**src/rtl/bin2bcd_pkg.sv**
```systemverilog
// rtl/bin2bcd_pkg.sv - shared types, constants and sizing helper for the binary-to-BCD converter
package bin2bcd_pkg;

   typedef enum logic [1:0] {
      IDLE  = 2'd0,
      SHIFT = 2'd1,
      DONE  = 2'd2
   } state_e;

   localparam int BCD_W = 4;

   // Decimal digits needed for the largest magnitude a bin_w-bit input can carry.
   function automatic int digits_needed(input int bin_w, input bit signed_flag);
      longint unsigned v;
      int d;
      v = signed_flag ? (64'd1 << (bin_w - 1)) : ((64'd1 << bin_w) - 64'd1);
      d = 1;
      for (int i = 0; i < 20; i++) begin
         if (v >= 64'd10) begin
            v = v / 64'd10;
            d = d + 1;
         end
      end
      return d;
   endfunction

endpackage

```
**src/rtl/bin2bcd_seq_if.sv**
```systemverilog
// rtl/bin2bcd_seq_if.sv - input/output handshake bundle of the binary-to-BCD converter
interface bin2bcd_seq_if #(
   parameter int BIN_W  = 16,
   parameter int DIGITS = 5
);
   localparam int NDW = $clog2(DIGITS + 1);

   logic                  in_valid;
   logic                  in_ready;
   logic [BIN_W-1:0]      bin;
   logic                  out_valid;
   logic                  out_ready;
   logic [4*DIGITS-1:0]   bcd;
   logic [NDW-1:0]        ndigits;
   logic                  neg;

   modport master (
      output in_valid, bin, out_ready,
      input  in_ready, out_valid, bcd, ndigits, neg
   );

   modport slave (
      input  in_valid, bin, out_ready,
      output in_ready, out_valid, bcd, ndigits, neg
   );
endinterface

```
**src/rtl/bcd_digit_adj.sv**
```systemverilog
// rtl/bcd_digit_adj.sv - double-dabble add-3 correction for one BCD digit
module bcd_digit_adj
   import bin2bcd_pkg::*;
(
   input  logic [BCD_W-1:0] digit_i,
   output logic [BCD_W-1:0] digit_o
);

   assign digit_o = (digit_i >= 4'd5) ? (digit_i + 4'd3) : digit_i;

endmodule

```
**src/rtl/bin2bcd_seq.sv**
```systemverilog
// rtl/bin2bcd_seq.sv - multi-cycle shift-and-add-3 binary-to-BCD converter; BIN2BCD_SIGNED_EN enables two's complement input
module bin2bcd_seq
   import bin2bcd_pkg::*;
#(
   parameter int BIN_W  = 16,
   parameter int DIGITS = 5,
   parameter int CNT_W  = $clog2(BIN_W + 1)
) (
   input logic          clk,
   input logic          rst,
   bin2bcd_seq_if.slave bus
);

   localparam int NDW = $clog2(DIGITS + 1);
   localparam int SW  = DIGITS * BCD_W;

`ifdef BIN2BCD_SIGNED_EN
   localparam bit SIGNED_F = 1'b1;
`else
   localparam bit SIGNED_F = 1'b0;
`endif

   generate
      if (BIN_W < 4 || BIN_W > 32) begin : g_width_chk
         $error("bin2bcd_seq: BIN_W must be within 4..32");
      end
      if (digits_needed(BIN_W, SIGNED_F) > DIGITS) begin : g_digits_chk
         $error("bin2bcd_seq: DIGITS too small for BIN_W");
      end
   endgenerate

   state_e           state_q;
   logic [BIN_W-1:0] shreg_q;
   logic [SW-1:0]    scr_q;
   logic [CNT_W-1:0] cnt_q;
   logic [SW-1:0]    bcd_q;
   logic [NDW-1:0]   nd_q;

   logic [SW-1:0]    scr_adj;
   logic [SW-1:0]    scr_shift;
   logic [NDW-1:0]   nd_d;
   logic [BIN_W-1:0] load_d;
   logic             last_shift;

   for (genvar g = 0; g < DIGITS; g++) begin : g_adj
      bcd_digit_adj u_adj (
         .digit_i (scr_q[g*BCD_W +: BCD_W]),
         .digit_o (scr_adj[g*BCD_W +: BCD_W])
      );
   end

   // Adjust first, then shift the binary MSB into the bottom of the digit chain.
   assign scr_shift  = {scr_adj[SW-2:0], shreg_q[BIN_W-1]};
   assign last_shift = (state_q == SHIFT) && (cnt_q == CNT_W'(1));

   always_comb begin
      nd_d = NDW'(1);
      for (int k = 0; k < DIGITS; k++) begin
         if (scr_shift[k*BCD_W +: BCD_W] != 4'd0) begin
            nd_d = NDW'(k + 1);
         end
      end
   end

`ifdef BIN2BCD_SIGNED_EN
   logic neg_d;
   logic sign_q;
   logic neg_q;

   // The most negative input wraps to itself, which is exactly its unsigned magnitude.
   assign load_d = bus.bin[BIN_W-1] ? (~bus.bin + BIN_W'(1)) : bus.bin;
   assign neg_d  = bus.bin[BIN_W-1] && (load_d != '0);

   always_ff @(posedge clk or negedge rst) begin
      if (!rst) begin
         sign_q <= 1'b0;
         neg_q  <= 1'b0;
      end else if ((state_q == IDLE) && bus.in_valid) begin
         sign_q <= neg_d;
      end else if (last_shift) begin
         neg_q  <= sign_q;
      end
   end

   assign bus.neg = neg_q;
`else
   assign load_d  = bus.bin;
   assign bus.neg = 1'b0;
`endif

   always_ff @(posedge clk or negedge rst) begin
      if (!rst) begin
         state_q <= IDLE;
         shreg_q <= '0;
         scr_q   <= '0;
         cnt_q   <= '0;
         bcd_q   <= '0;
         nd_q    <= NDW'(1);
      end else begin
         case (state_q)
            IDLE: begin
               if (bus.in_valid) begin
                  shreg_q <= load_d;
                  scr_q   <= '0;
                  cnt_q   <= CNT_W'(BIN_W);
                  state_q <= SHIFT;
               end
            end
            SHIFT: begin
               scr_q   <= scr_shift;
               shreg_q <= {shreg_q[BIN_W-2:0], 1'b0};
               cnt_q   <= cnt_q - CNT_W'(1);
               if (last_shift) begin
                  bcd_q   <= scr_shift;
                  nd_q    <= nd_d;
                  state_q <= DONE;
               end
            end
            DONE: begin
               if (bus.out_ready) begin
                  state_q <= IDLE;
               end
            end
            default: state_q <= IDLE;
         endcase
      end
   end

   assign bus.in_ready  = (state_q == IDLE);
   assign bus.out_valid = (state_q == DONE);
   assign bus.bcd       = bcd_q;
   assign bus.ndigits   = nd_q;

endmodule

```
**src/flat_wrapper.sv**
```systemverilog
// flat-port wrapper written by rule: the top's interface ports become plain ports
module bin2bcd_seq_flat import bin2bcd_pkg::*;
#(
   parameter int BIN_W  = 16,
   parameter int DIGITS = 5,
   parameter int CNT_W  = $clog2(BIN_W + 1)
)
  (clk, rst, bus_in_valid, bus_bin, bus_out_ready, bus_in_ready, bus_out_valid, bus_bcd, bus_ndigits, bus_neg);
  bin2bcd_seq_if #(.BIN_W(BIN_W), .DIGITS(DIGITS)) bus_i ();
  input logic clk;
  input logic rst;
  input wire logic [$bits(bus_i.in_valid)-1:0] bus_in_valid;
  input wire logic [$bits(bus_i.bin)-1:0] bus_bin;
  input wire logic [$bits(bus_i.out_ready)-1:0] bus_out_ready;
  output wire logic [$bits(bus_i.in_ready)-1:0] bus_in_ready;
  output wire logic [$bits(bus_i.out_valid)-1:0] bus_out_valid;
  output wire logic [$bits(bus_i.bcd)-1:0] bus_bcd;
  output wire logic [$bits(bus_i.ndigits)-1:0] bus_ndigits;
  output wire logic [$bits(bus_i.neg)-1:0] bus_neg;
  assign bus_i.in_valid = bus_in_valid;
  assign bus_i.bin = bus_bin;
  assign bus_i.out_ready = bus_out_ready;
  assign bus_in_ready = bus_i.in_ready;
  assign bus_out_valid = bus_i.out_valid;
  assign bus_bcd = bus_i.bcd;
  assign bus_ndigits = bus_i.ndigits;
  assign bus_neg = bus_i.neg;
  bin2bcd_seq #(.BIN_W(BIN_W), .DIGITS(DIGITS), .CNT_W(CNT_W)) u_core (.clk(clk), .rst(rst), .bus(bus_i));
endmodule
```
**config.mk**
```make
export PLATFORM = asap7
export DESIGN_NAME = bin2bcd_seq_flat
export DESIGN_NICKNAME = d
export VERILOG_FILES = /design/src/rtl/bin2bcd_pkg.sv /design/src/rtl/bin2bcd_seq_if.sv /design/src/rtl/bcd_digit_adj.sv /design/src/rtl/bin2bcd_seq.sv /design/src/flat_wrapper.sv
export SDC_FILE = /design/constraint.sdc
export NUM_CORES = 1
export LEC_CHECK = 0
export ABC_AREA = 1
export BUFFER_PORTS_ARGS = -buffer_cell BUFx4_ASAP7_75t_R
export CAP_MARGIN = 0
export CORE_ASPECT_RATIO = 0.5
export CORE_UTILIZATION = 59
export CORNER = TC
export CTS_CLUSTER_DIAMETER = 25
export DETAILED_ROUTE_END_ITERATION = 8
export PLACE_DENSITY = 0.93
export SLEW_MARGIN = 20
export SYNTH_ARGS = -nofsm -noshare
export SYNTH_HDL_FRONTEND = slang
export SYNTH_SLANG_ARGS = --single-unit
export TNS_END_PERCENT = 50
```
**constraint.sdc**
```tcl
# times in ps, capacitances in fF
create_clock -name clk -period 310 [get_ports clk]
set_input_delay 15.5 -clock clk [delete_from_list [all_inputs] [get_ports clk]]
set_output_delay 15.5 -clock clk [all_outputs]
set_load 3 [all_outputs]
```
# Yosys cells after proc, flatten, opt, wreduce, memory -nomap -nowiden

Index checks and enable logic that the tools add are counted.

Bits in read-only memories: 0
Input port bits: 20
Register bits after elaboration: 66
Output and inout port bits: 26
RAM bits: 0
Memories: 0
Bits in latches: 0

Reductions and logical operators: 10
Eq/ne operators: 6
$add $sub $neg: 6
Magnitude comparators: 5
Divide/modulo/power cells: 0
Multiply operators: 0
Shifts and indexed selects: 0
Mux-type cells: 19
Bitwise operators: 0

Operators by type and width:

| kind                | number |
|---|---|
| $pmux 20 s2         | 1 |
| $pmux 16 s2         | 1 |
| $ge 4x3->1 const B  | 5 |
| $mux 20             | 1 |
| $add 4x2->4 const B | 4 |
| $mux 16             | 1 |
| $mux 4              | 4 |
| $reduce_bool 4->1   | 4 |
| $mux 3              | 4 |
| $pmux 5 s2          | 1 |
| $mux 2              | 4 |
| $pmux 2 s3          | 1 |
| $eq 5x1->1 const B  | 1 |
| $mux 5              | 1 |
| $sub 5x1->5 const B | 1 |
| $ne 2x2->1 const B  | 2 |
| $reduce_and 2->1    | 2 |
| $add 3x2->3 const B | 1 |
| $reduce_and 3->1    | 1 |
| $eq 2x1->1 const B  | 1 |
| $eq 2x2->1 const B  | 1 |
| $logic_not 2->1     | 1 |
| $ne 2x1->1 const B  | 1 |
| $reduce_bool 2->1   | 1 |
| $logic_and 1x1->1   | 1 |

# Longest topological paths before layout

Gate-level depths: netlist of run 1.

Word-level depth: 7
Mapped depth: 9
Gate-level depth less buffers: 8

# By module

A second synthesis of run 1 with hierarchy kept.

Cells, all modules: 404
Area total of the unflattened synthesis: 56.089 µm²

By module, submodules not included:

| module        | times used | area each (µm²) | cells an instance | sequential area each (µm²) |
|---|---|---|---|---|
| bin2bcd_seq   | 1          | 47.997          | 329               | 25.019 |
| bcd_digit_adj | 5          | 1.618           | 15                | 0.000 |

# Least setup slack after synthesis of run 1

Ideal clock, no wire load.

Path type: register to register
Start point: register u_core.scr_q[9]
End point: register u_core.nd_q[1] (netlist: u_core.bus.ndigits[1])
Data required time: 286.3 ps
Stages on the path, launching flop included: 9
Setup slack: 68.7 ps
Clock period less this slack: 241.3 ps
Path buffers: 1
Arrival time: 217.5 ps
Cells stage by stage: DFFASRHQNx1 -> BUFx6f -> AOI21x1 -> NOR2x1 -> XOR2x2 -> NAND2x2 -> INVx2 -> AND2x4 -> OAI21x1

Cells in the longest elaborated chain, start to end: 6
Elaborated cells on any way between the ends: 8

RTL lines:

| item                                             | line               | source |
|---|---|---|
| start, declared                                  | bin2bcd_seq.sv:34  | `logic [SW-1:0] scr_q;` |
| start signal, assigned                           | bin2bcd_seq.sv:110 | `scr_q <= scr_shift;` |
| $add 4x2->4 / $ge 4x3->1 (equally long branches) | bcd_digit_adj.sv:9 | `assign digit_o = (digit_i >= 4'd5) ? (digit_i + 4'd3) : digit_i;` |
| $mux 4 *                                         | bcd_digit_adj.sv:9 |  |
| $reduce_bool 4->1                                | bin2bcd_seq.sv:59  | `if (scr_shift[k*BCD_W +: BCD_W] != 4'd0) begin` |
| $mux 3                                           | bin2bcd_seq.sv:59  |  |
| $mux 3 * (2 in a row)                            | bin2bcd_seq.sv:59  |  |
| end signal, assigned                             | bin2bcd_seq.sv:115 | `nd_q <= nd_d;` |
| end, declared                                    | bin2bcd_seq.sv:37  | `logic [NDW-1:0] nd_q;` |

Mark *: on every way between the ends. The rest lies on a longest branch, timed or not.
A chain may end at the register's enable or synchronous reset.

# Worst setup path after layout of run 1

Start point: register u_core.cnt_q[1]
End point: register u_core.bcd_q[3] (netlist: u_core.bus.bcd[3])

Cells in the longest elaborated chain, start to end: 3

RTL lines:

| item                              | line               | source |
|---|---|---|
| start, declared                   | bin2bcd_seq.sv:35  | `logic [CNT_W-1:0] cnt_q;` |
| start signal, assigned            | bin2bcd_seq.sv:105 | `cnt_q <= CNT_W'(BIN_W);` |
| start signal, assigned            | bin2bcd_seq.sv:112 | `cnt_q <= cnt_q - CNT_W'(1);` |
| $eq 5x1->1                        | bin2bcd_seq.sv:54  | `assign last_shift = (state_q == SHIFT) && (cnt_q == CNT_W'(1));` |
| $logic_and 1x1->1                 | bin2bcd_seq.sv:54  |  |
| $reduce_and 2->1 (no source line) | n/a                |  |
| end signal, assigned              | bin2bcd_seq.sv:114 | `bcd_q <= scr_shift;` |
| end, declared                     | bin2bcd_seq.sv:36  | `logic [SW-1:0] bcd_q;` |

Every way passes these cells.

==> run summary, run 1 <==
Number of routed nets with antenna violations - 0
Sink Count - 66
Root Driver - BUFx4
Critical Path AT - 311 ps
CTS max path bufs - 2
# nets final - 499
Reg2Reg Setup Slack - 43 ps
Reg clk slew, reported paths - 21 ps
Yosys warnings - 1
Core area - 80.1 µm²
Crit-path max cell delay - 63 ps
Max Cap Viol - 0
Die Y-Extent - 8.49 µm
Synth Cell Area - 49.7 µm²
Internal power - 860 µW
First-pass GRT wire length - 1490 µm
FMAX - 3.75 GHz
HP Class - input pin to asynchronous set/reset pin
DP HPWL - 638 µm
LEAKAGE - 40.7 nW
FF-to-FF End - u_core.bus.bcd[3]
Clk pwr share - 13.9%
DR WL/cell - 1.71 µm
Net Sw Frac - 41.0%
Vias in the first global route - 3220
Largest net degree at the start of global routing - 48
Critical path launch point type - flop
Grt ovf - 0
DR pass1 iterations - 5
Slowest CP cell - DFFASRHQNx1
Max H-tree Level - 3
Sequential fraction of the synthesis area - 50.3%
GRT Util Overall - 9.28%
Initial core utilization - 62.1%
Clk_skew - 3.90 ps
Slew @ Worst Pin - 131 ps
Total net switching power - 599 µW
Period Utilization, post-route - 86.0%
CP Max Fanout - 13
Initial DRC Count - 95
Total I/O pin count - 46
Combinational fraction of design power - 52.5%
Share of layout cells above drive strength 1 - 25.6%
Number of synthesized register bits - 66
Crit end category - flop
TNS Setup - 0 ps
Power density over cell area - 23600 mW/mm²
CP delay by family, top - buffers and inverters
Clock Latency Late Sink - 62 ps
Status - finished, final reports clean
Register share of total power - 33.7%
Synthesized netlist cell count - 339
Routed via count - 3523
Residual DRC - 0
RSZ-0062 raised after global routing - false
CTS tree - done
Post-Syn Area per Cell - 0.147 µm²
# rows - 23
Port Buf Inserts - 44
Area grow syn2layout - 24.4%
Final Hold Vio Count - 0
Vias per cell - 6.65
Worst vdd ir - 10400 µV
Final Util - 77.2%
Die X - 15.0 µm
CP Cell Sequence - INVx1, NOR2x1, INVx1, NOR3x2, INVx2, AO21x1, OA21x2
# diodes - 0
CP required - 354 ps
Number of cells on the worst reg-to-reg path - 7
Final Max Tran Viols - 0
Unique masters post-synth - 31
GPL Wtd Cong - 0.534
Crit path kind - flop to flop
CP bufs+invs - 3
Cell repeated most along the worst path - INVx1
Final setup violation count - 0
Tmin final - 267 ps
Die area - 127 µm²
Slew headroom - 59.0%
Routed WL - 904 µm
Worst r2r src - u_core.cnt_q[1]
Num CTS Buffers - 9
how the worst max path moves through the flow:
stage | startpoint | end | slack (ps) | cells after the start
3_3_place_gp | u_core.scr_q[9] | u_core.bus.ndigits[1] | 54 | 7
3_5_place_dp | u_core.scr_q[9] | u_core.bus.ndigits[1] | 49 | 7
6_report | u_core.cnt_q[1] | u_core.bus.bcd[3] | 43 | 7
2_1_floorplan | u_core.scr_q[9] | u_core.bus.ndigits[1] | 69 | 8
5_1_grt | u_core.cnt_q[1] | u_core.bus.bcd[3] | 33 | 7
4_1_cts | u_core.cnt_q[1] | u_core.bus.bcd[3] | 43 | 7
Yosys cell counts:
library cell   n  area (µm²)
DFFASRHQNx1   66        25.0
NAND2x1       12        1.05
TIELOx1        1      0.0437
NOR2x1        35        3.06
NOR3x2         2       0.583
AO22x1         3       0.394
XOR2x2         9        1.44
AO32x1        15        1.75
NAND3x1        2       0.321
AOI22x1        2       0.292
AND2x2         3       0.262
XNOR2x2        1       0.160
AND2x4         1       0.146
NOR2x2         1       0.146
OAI21x1        9        1.05
BUFx4f         1       0.117
BUFx2         13       0.948
OAI22x1       10        1.46
AO221x1       11        1.60
INVx2          4       0.233
NAND2x2        1       0.146
INVx1         69        3.02
BUFx3          3       0.262
AOI21x1       12        1.40
NOR3x1         1       0.160
OR3x1          1      0.0875
BUFx6f         2       0.292
TIEHIx1        1      0.0437
AND3x1        15        1.31
OA21x2         3       0.306
AO21x1        30        2.62
kinds of logic (layout without fill, tap and decap cells):
family,count (synthesis),in the layout,share of synthesized area [%]
DFF,66,66,50.3
xor gates and xnor gates,10,10,3.22
and+or+nand+nor,74,74,14.6
AOI/OAI and AO/OA,95,95,21.9
other,2,67,0.176
buffers and inverters,92,172,9.79
cells in the final DEF, fill, tap and decap left out, drive strengths merged:
| cell type | count |
|---|---|
| AO32 | 15 |
| DFFASRHQN | 66 |
| OAI22 | 10 |
| OR3 | 1 |
| NAND3 | 2 |
| TIEHI | 66 |
| OAI21 | 9 |
| INV | 75 |
| NOR2 | 36 |
| AO221 | 11 |
| TIELO | 1 |
| BUF | 97 |
| AOI21 | 12 |
| NAND2 | 13 |
| AND2 | 4 |
| XOR2 | 9 |
| AO21 | 30 |
| OA21 | 3 |
| AOI22 | 2 |
| XNOR2 | 1 |
| AND3 | 15 |
| AO22 | 3 |
| NOR3 | 3 |
through the flow:
step | total power, mW | setup WS [ps] | hold slack (ps) | area [µm²] | instances
after global placement | 1.24 | 54.1 | 50.4 | 57.6 | 484
final | 1.46 | 43.3 | 1.10 | 61.8 | 530
after global routing | 1.51 | 32.6 | 0.447 | 61.8 | 530
after CTS | 1.46 | 42.7 | 0.530 | 61.3 | 523
after floorplan | 1.12 | 68.7 | -11.2 | 52.6 | 404
after detailed placement | 1.25 | 48.6 | 51.3 | 57.6 | 484
worst min-delay path, delay by kind of cell:
family,cells,cell delay [ps]
buffers and inverters,3,79
timing repair:
| item | 4_1_cts | 5_1_grt |
|---|---|---|
| setup endpoints to repair | 0 | 0 |
| setup buffers | 0 | 0 |
| gates resized for setup | 0 | 0 |
| hold endpoints to repair | 82 | 7 |
| hold buffers | 23 | 7 |
power groups by stage:
stage | Clock [mW] | Combinational (mW) | Sequential, mW
after floorplan | 0 | 0.643 | 0.481
after global placement | 0 | 0.748 | 0.495
after detailed placement | 0 | 0.756 | 0.498
after CTS | 0.203 | 0.764 | 0.491
after global routing | 0.211 | 0.802 | 0.498
final | 0.202 | 0.765 | 0.491
per-layer routing:
layer / track usage [%] / wire length, µm / vias to the layer above
M2: 20.3 / 291 / 1872
M4: 3.66 / 151 / 27
M6: 0 / 0 / 0
M3: 18.6 / 432 / 302
M7: 0 / 0 / -
M5: 2.96 / 28 / 2
M1: - / - / 1320
layout make-up:
| cell class | instances | area, µm² |
|---|---|---|
| well taps | 46 | 1.34 |
| repair buffers | 83 | 7.52 |
| multi-input cells | 179 | 19.8 |
| fillers | 390 | 18.3 |
| clock buffers | 14 | 1.85 |
| clock inverters | 2 | 0.175 |
| inverters | 73 | 3.25 |
| tie cells | 67 | 2.93 |
| flip-flops and latches | 66 | 25.0 |
state kept, by name, summed over array words and instances (netlist names):
name / cells
u_core.shreg_q: 16
u_core.bus.ndigits: 3
u_core.scr_q: 20
u_core.bus.bcd: 20
u_core.state_q: 2
u_core.cnt_q: 5
(Power assumes the default switching activity.)
==> run 2, diff against run 1 <==
- ABC_AREA: 1 -> not set
==> run 2 against run 1 <==
Net effect: the flow now finishes with violations (hold timing); fmax fell by 1.5%; non-clock buffer count down 9; sequential power increased by 4%; clock power decreased by 2%; final cell count up 0.38%; worst setup slack worse by 4.2 ps; synthesized cell count rose by 6.2%; combinational power fell by 3.4%; die area rose by 3.7%; clock-buffer cell count grew 1; register-to-register slack got worse by 4 ps.
==> run summary, run 2 <==
FMAX - 3.69 GHz (was 3.75 GHz)
Routed via count - 3690 (was 3523)
Num CTS Buffers - 9 (unchanged)
Total of fill cells in the finished design - 430 (was 390)
Quantity of hold-fixing buffers added after cts - 20 (was 23)
Power density over cell area - 23000 mW/mm² (was 23600 mW/mm²)
Initial DRC Count - 113 (was 95)
Crit path kind - flop to flop (unchanged)
# rows - 24 (was 23)
DP Worst Slack - 40.6 ps (was 48.6 ps)
WHS - -4.29 ps (was 1.10 ps)
Net Sw Frac - 40.3% (was 41.0%)
Number of synthesized register bits - 66 (unchanged)
Root Driver - BUFx4 (unchanged)
Share of layout cells above drive strength 1 - 26.7% (was 25.6%)
Ys flop type - DFFASRHQNx1 (unchanged)
Post-CTS setup buffers - 0 (unchanged)
Total I/O pin count - 46 (unchanged)
GRT Util Overall - 8.90% (was 9.28%)
Yosys top cell by area - DFFASRHQNx1 (unchanged)
Initial core utilization - 60.7% (was 62.1%)
Cts repair resizes - 0 (unchanged)
Number of cells on the worst reg-to-reg path - 6 (was 7)
Sequential fraction of the synthesis area - 48.1% (was 50.3%)
Core area - 85.7 µm² (was 80.1 µm²)
Internal power - 864 µW (was 860 µW)
Die area - 132 µm² (was 127 µm²)
CP Cell Sequence - AND4x1, AND4x1, BUFx6f, NOR2x1, AOI21x1, AO21x1 (was INVx1, NOR2x1, INVx1, NOR3x2, INVx2, AO21x1, OA21x2)
Asr flop ratio synth - 100% (unchanged)
# nets final - 500 (was 499)
CP required - 355 ps (was 354 ps)
Largest net degree at the start of global routing - 52 (was 48)
Worst r2r src - u_core.cnt_q[3] (was u_core.cnt_q[1])
GPL Wtd Cong - 0.534 (about the same)
Grt ovf - 0 (unchanged)
Period Utilization, post-route - 87.4% (was 86.0%)
Vias in the first global route - 3446 (was 3220)
Multi-input logic area - 22.7 µm² (was 19.8 µm²)
Synth Cell Area - 52.0 µm² (was 49.7 µm²)
Worst setup margin - 39.2 ps (was 43.3 ps)
Final Max Tran Viols - 0 (unchanged)
Area grow syn2layout - 20.9% (was 24.4%)
Number of routed nets with antenna violations - 0 (unchanged)
Worst vdd ir - 5560 µV (was 10400 µV)
LEAKAGE - 42.2 nW (was 40.7 nW)
Slew @ Worst Pin - 159 ps (was 131 ps)
Synth top cells by count - DFFASRHQNx1 (66), AO21x1 (50), INVx1 (43) (was INVx1 (69), DFFASRHQNx1 (66), NOR2x1 (35))
Routed WL - 891 µm (was 904 µm)
Final setup violation count - 0 (unchanged)
Tmin final - 271 ps (was 267 ps)
Max H-tree Level - 3 (unchanged)
Most frequent cells in the layout - DFFASRHQNx1 (66), TIEHIx1 (66), BUFx4 (53), AO21x1 (50), INVx1 (43) (was INVx1 (69), DFFASRHQNx1 (66), TIEHIx1 (66), BUFx4 (53), NOR2x1 (35))
Post-Syn Area per Cell - 0.145 µm² (was 0.147 µm²)
Slew headroom - 50.3% (was 59.0%)
Residual DRC - 0 (unchanged)
CTS tree - done (unchanged)
Die X - 15.3 µm (was 15.0 µm)
Post-synth top area share - 48.1% (was 50.3%)
Critical Path AT - 316 ps (was 311 ps)
TNS Setup - 0 ps (unchanged)
Combinational fraction of design power - 51.1% (was 52.5%)
DP HPWL - 598 µm (was 638 µm)
Crit-path max cell delay - 74 ps (was 63 ps)
Total net switching power - 583 µW (was 599 µW)
Die Y-Extent - 8.64 µm (was 8.49 µm)
# diodes - 0 (unchanged)
DR pass1 iterations - 4 (was 5)
Sink Count - 66 (unchanged)
Slowest CP cell - DFFASRHQNx1 (unchanged)
Critical path launch point type - flop (unchanged)
Register share of total power - 35.3% (was 33.7%)
Final Hold Vio Count - 8 (was 0)
Reg2Reg Setup Slack - 39 ps (was 43 ps)
Vias per cell - 6.94 (was 6.65)
Clock Latency Late Sink - 63 ps (was 62 ps)
Clk pwr share - 13.7% (was 13.9%)
Final Util - 73.4% (was 77.2%)
Unique masters post-synth - 28 (was 31)
Synthesized netlist cell count - 360 (was 339)
Total power - 1.45 mW (was 1.46 mW)
CP Max Fanout - 36 (was 13)
RSZ-0062 raised after global routing - false (unchanged)
Reg clk slew, reported paths - 21 ps (about the same)
DR WL/cell - 1.67 µm (was 1.71 µm)
Synth area leaders - DFFASRHQNx1 (48%), AO21x1 (8.4%), OAI22x1 (8.4%) (was DFFASRHQNx1 (50%), NOR2x1 (6.2%), INVx1 (6.1%))
Cell repeated most along the worst path - AND4x1 (was INVx1)
Yosys warnings - 1 (unchanged)
Port Buf Inserts - 44 (unchanged)
FF-to-FF End - u_core.bus.ndigits[0] (was u_core.bus.bcd[3])
Register area - 25.0 µm² (unchanged)
HP Class - input pin to asynchronous set/reset pin (unchanged)
Clk_skew - 4.50 ps (was 3.90 ps)
Max Cap Viol - 0 (unchanged)
Failing checks - hold timing
Crit end category - flop (unchanged)
First-pass GRT wire length - 1520 µm (was 1490 µm)
Status - finished with violations (was finished, final reports clean)
CTS max path bufs - 2 (unchanged)
Top-count cell post-synth - DFFASRHQNx1 (was INVx1)
[run 2: layout make-up]
| type | instances | share of cell area, % |
|---|---|---|
| clock buffer | 15 | 2.99 |
| inverter | 44 | 3.11 |
| timing repair buffer | 74 | 11.2 |
| multi-input combinational | 218 | 36.0 |
| sequential | 66 | 39.8 |
| tie | 67 | 4.66 |
| tap | 48 | 2.23 |
[run 2: how the worst max path moves through the flow]
stage	start	cells after the start	slack, ps	to
after floorplan	u_core.cnt_q[3]	6	37	u_core.bus.ndigits[1]
after global placement	u_core.cnt_q[3]	6	46	u_core.bus.ndigits[0]
after detailed placement	u_core.cnt_q[3]	6	41	u_core.bus.ndigits[0]
after CTS	u_core.cnt_q[3]	6	38	u_core.bus.ndigits[0]
after global routing	u_core.cnt_q[3]	6	29	u_core.bus.ndigits[0]
final	u_core.cnt_q[3]	6	39	u_core.bus.ndigits[0]
[run 2: cells by family after synthesis]
logic type,share of synthesized area [%]
other,0.168
AOI/OAI and AO/OA,28.9
xor gates and xnor gates,1.54
DFF,48.1
buffers and inverters,8.16
and+or+nand+nor,13.2
[run 2: routing by layer]
metal	track usage (%)	up-vias	share of wire [%]	routed length, µm
M3	17.3	250	50	448
M4	4.16	42	12	104
M7	0	-	0	0
M6	0	0	0	0
M2	19.7	2016	34	307
M5	2.51	0	3.4	30
M1	-	1382	-	-
[run 2: power by group through the flow]
stage | Sequential [mW] | Clock [mW] | Combinational [mW]
2_1_floorplan | 0.479 | 0 | 0.635
3_3_place_gp | 0.514 | 0 | 0.723
3_5_place_dp | 0.517 | 0 | 0.733
4_1_cts | 0.510 | 0.199 | 0.740
5_1_grt | 0.519 | 0.207 | 0.772
6_report | 0.511 | 0.198 | 0.739
[run 2: metrics by stage]
stage / cell area (µm²) / std cells
floorplan: 54.9 / 425
global placement: 59.5 / 496
detailed placement: 59.5 / 496
CTS: 62.8 / 531
global route: 62.9 / 532
finish: 62.9 / 532
[run 2: critical path, delay by kind of cell, from the launching register on]
kind / cells / cell delay (ps)
flip-flops: 1 / 74
AND/OR/NAND/NOR: 3 / 100
buffers and inverters: 1 / 42
AO/OA/AOI/OAI: 2 / 34
==> run 3, diff against run 2 <==
- BUFFER_PORTS_ARGS: -buffer_cell BUFx4_ASAP7_75t_R -> -buffer_cell BUFx2_ASAP7_75t_R
- SYNTH_HIERARCHICAL: not set -> 1
- SYNTH_MINIMUM_KEEP_SIZE: not set -> 0
==> run 3 against run 2 <==
Net effect: final cell count up 2.4%; utilization down 1.5 points; the run now ends clean; global-route usage up 0.053 points; fmax down 8.5%; total power down 4.8%; die area down 0.24%; via count up 3.1%; synthesized cell count up 0.83%; register-to-register slack worse by 25 ps; routed wire length up 3.6%.
==> run summary, run 3 <==
Total of fill cells in the finished design - 437 (was 430)
Yosys warnings - 38 (was 1)
Total I/O pin count - 46 (unchanged)
Share of layout cells above drive strength 1 - 33.8% (was 26.7%)
Multi-input logic area - 21.0 µm² (was 22.7 µm²)
Slew @ Worst Pin - 109 ps (was 159 ps)
Placed Cells - 507 (was 496)
CTS max path bufs - 2 (unchanged)
Most common cell after layout, fill and taps aside - INVx1
Die X - 15.3 µm (about the same)
Cts repair resizes - 0 (unchanged)
Max H-tree Level - 3 (unchanged)
Slew headroom - 65.9% (was 50.3%)
Final Hold Vio Count - 0 (was 8)
Number of cells on the worst reg-to-reg path - 8 (was 6)
Worst r2r src - u_core/scr_q[14] (was u_core.cnt_q[3])
# rows - 24 (unchanged)
GRT Util Overall - 8.95% (was 8.90%)
Post-CTS setup buffers - 0 (unchanged)
DRT M2 WL - 320 µm (was 307 µm)
Clock Latency Late Sink - 62 ps (was 63 ps)
M3 WL - 448 µm (unchanged)
Port Buf Inserts - 44 (unchanged)
Worst vdd ir - 6190 µV (was 5560 µV)
LEAKAGE - 41.6 nW (was 42.2 nW)
Power density over cell area - 22300 mW/mm² (was 23000 mW/mm²)
Clk_skew - 3.46 ps (was 4.50 ps)
First-pass GRT wire length - 1530 µm (was 1520 µm)
Grt M3 use - 17.2% (was 17.3%)
TNS Setup - 0 ps (unchanged)
Final Util - 71.9% (was 73.4%)
Crit path kind - flop to flop (unchanged)
FMAX - 3.38 GHz (was 3.69 GHz)
HP Class - input pin to asynchronous set/reset pin (unchanged)
Area grow syn2layout - 18.8% (was 20.9%)
Tmin final - 296 ps (was 271 ps)
CTS tree - done (unchanged)
Worst setup startpoint - u_core/scr_q[14] (was u_core.cnt_q[3])
Total power - 1.38 mW (was 1.45 mW)
Busiest grt layer - M2 (unchanged)
Critical path launch point type - flop (unchanged)
Synthesized netlist cell count - 363 (was 360)
Sink Count - 66 (unchanged)
Reg clk slew, reported paths - 21 ps (about the same)
RSZ-0062 raised after global routing - false (unchanged)
Setup crit end - u_core/bus.ndigits[1] (was u_core.bus.ndigits[0])
Register area - 25.0 µm² (unchanged)
# diodes - 0 (unchanged)
Worst setup margin - 13.9 ps (was 39.2 ps)
Quantity of hold-fixing buffers added after cts - 23 (was 20)
Period Utilization, post-route - 95.5% (was 87.4%)
Vias in the first global route - 3413 (was 3446)
Grt ovf - 0 (unchanged)
DR WL/cell - 1.69 µm (was 1.67 µm)
Num CTS Buffers - 9 (unchanged)
Status - finished, final reports clean (was finished with violations)
M4 Routed Length - 119 µm (was 104 µm)
FF-to-FF End - u_core/bus.ndigits[1] (was u_core.bus.ndigits[0])
Die area - 132 µm² (about the same)
Crit end category - flop (unchanged)
Critical Path AT - 340 ps (was 316 ps)
M4 Usage GRT - 3.85% (was 4.16%)
Vias per cell - 6.98 (was 6.94)
Core area - 85.7 µm² (unchanged)
Synth Cell Area - 51.9 µm² (was 52.0 µm²)
CP Max Fanout - 6 (was 36)
Largest net degree at the start of global routing - 35 (was 52)
# nets final - 513 (was 500)
Post-Syn Area per Cell - 0.143 µm² (was 0.145 µm²)
M2 usage - 19.9% (was 19.7%)
Number of routed nets with antenna violations - 0 (unchanged)
Routed WL - 923 µm (was 891 µm)
Die Y-Extent - 8.63 µm (was 8.64 µm)
Residual DRC - 0 (unchanged)
Initial core utilization - 60.5% (was 60.7%)
Most frequent cells in the layout - INVx1 (69), BUFx2 (67), DFFASRHQNx1 (66), TIEHIx1 (66), OA211x2 (27) (was DFFASRHQNx1 (66), TIEHIx1 (66), BUFx4 (53), AO21x1 (50), INVx1 (43))
Initial DRC Count - 40 (was 113)
Reg2Reg Setup Slack - 14 ps (was 39 ps)
Final Max Tran Viols - 0 (unchanged)
DP Worst Slack - 20.9 ps (was 40.6 ps)
Routed via count - 3806 (was 3690)
DP HPWL - 630 µm (was 598 µm)
DR pass1 iterations - 6 (was 4)
Layout Cells excl Fill - 545 (was 532)
GPL Wtd Cong - 0.520 (was 0.534)
Final setup violation count - 0 (unchanged)
CP required - 354 ps (was 355 ps)
Root Driver - BUFx4 (unchanged)
Max Cap Viol - 0 (unchanged)
## run 3: cell type report
| cell class | count | area share [%] |
|---|---|---|
| clock buffer | 15 | 3.29 |
| inverter | 78 | 5.89 |
| multi-input combinational | 196 | 34.0 |
| sequential | 66 | 40.6 |
| tap | 48 | 2.27 |
| tie | 67 | 4.76 |
| timing repair buffer | 75 | 9.16 |
## run 3: per-layer routing
layer | up-vias | share of wire [%]
M1 | 1430 | -
M2 | 2048 | 35
M5 | 0 | 3.8
M7 | - | 0
M6 | 0 | 0
M3 | 285 | 49
M4 | 43 | 13
## run 3: worst min path at each step
| stage | end | from |
|---|---|---|
| 2_1_floorplan | u_core/bus.ndigits[0] | rst |
| 3_3_place_gp | u_core/bus.bcd[6] | rst |
| 3_5_place_dp | u_core/scr_q[7] | rst |
| 4_1_cts | u_core/scr_q[6] | rst |
| 5_1_grt | u_core/shreg_q[0] | bus_in_valid |
| 6_report | u_core/scr_q[4] | rst |
## run 3: critical path: stages, from the launching register on
cell,delay [ps]
DFFASRHQNx1,58
INVx1,29
INVx2,14
OA211x2,38
AO21x2,29
OR4x1,42
NOR2x1,14
AND3x1,31
AO22x2,24
## run 3: metrics by stage
| step | cell area, µm² | hold WS, ps |
|---|---|---|
| CTS | 61.6 | 0.190 |
| finish | 61.6 | 2.07 |
| detailed placement | 57.9 | 28.3 |
| global placement | 57.9 | 28.1 |
| global route | 61.6 | 0.195 |
| floorplan | 54.7 | -11.2 |
## run 3: where the power goes
| group | internal (mW) | switching (mW) | leakage, nW |
|---|---|---|---|
| Clock | 0.122 | 0.0843 | 2.64 |
| Sequential | 0.386 | 0.0621 | 11.0 |
| Combinational | 0.329 | 0.394 | 28.0 |
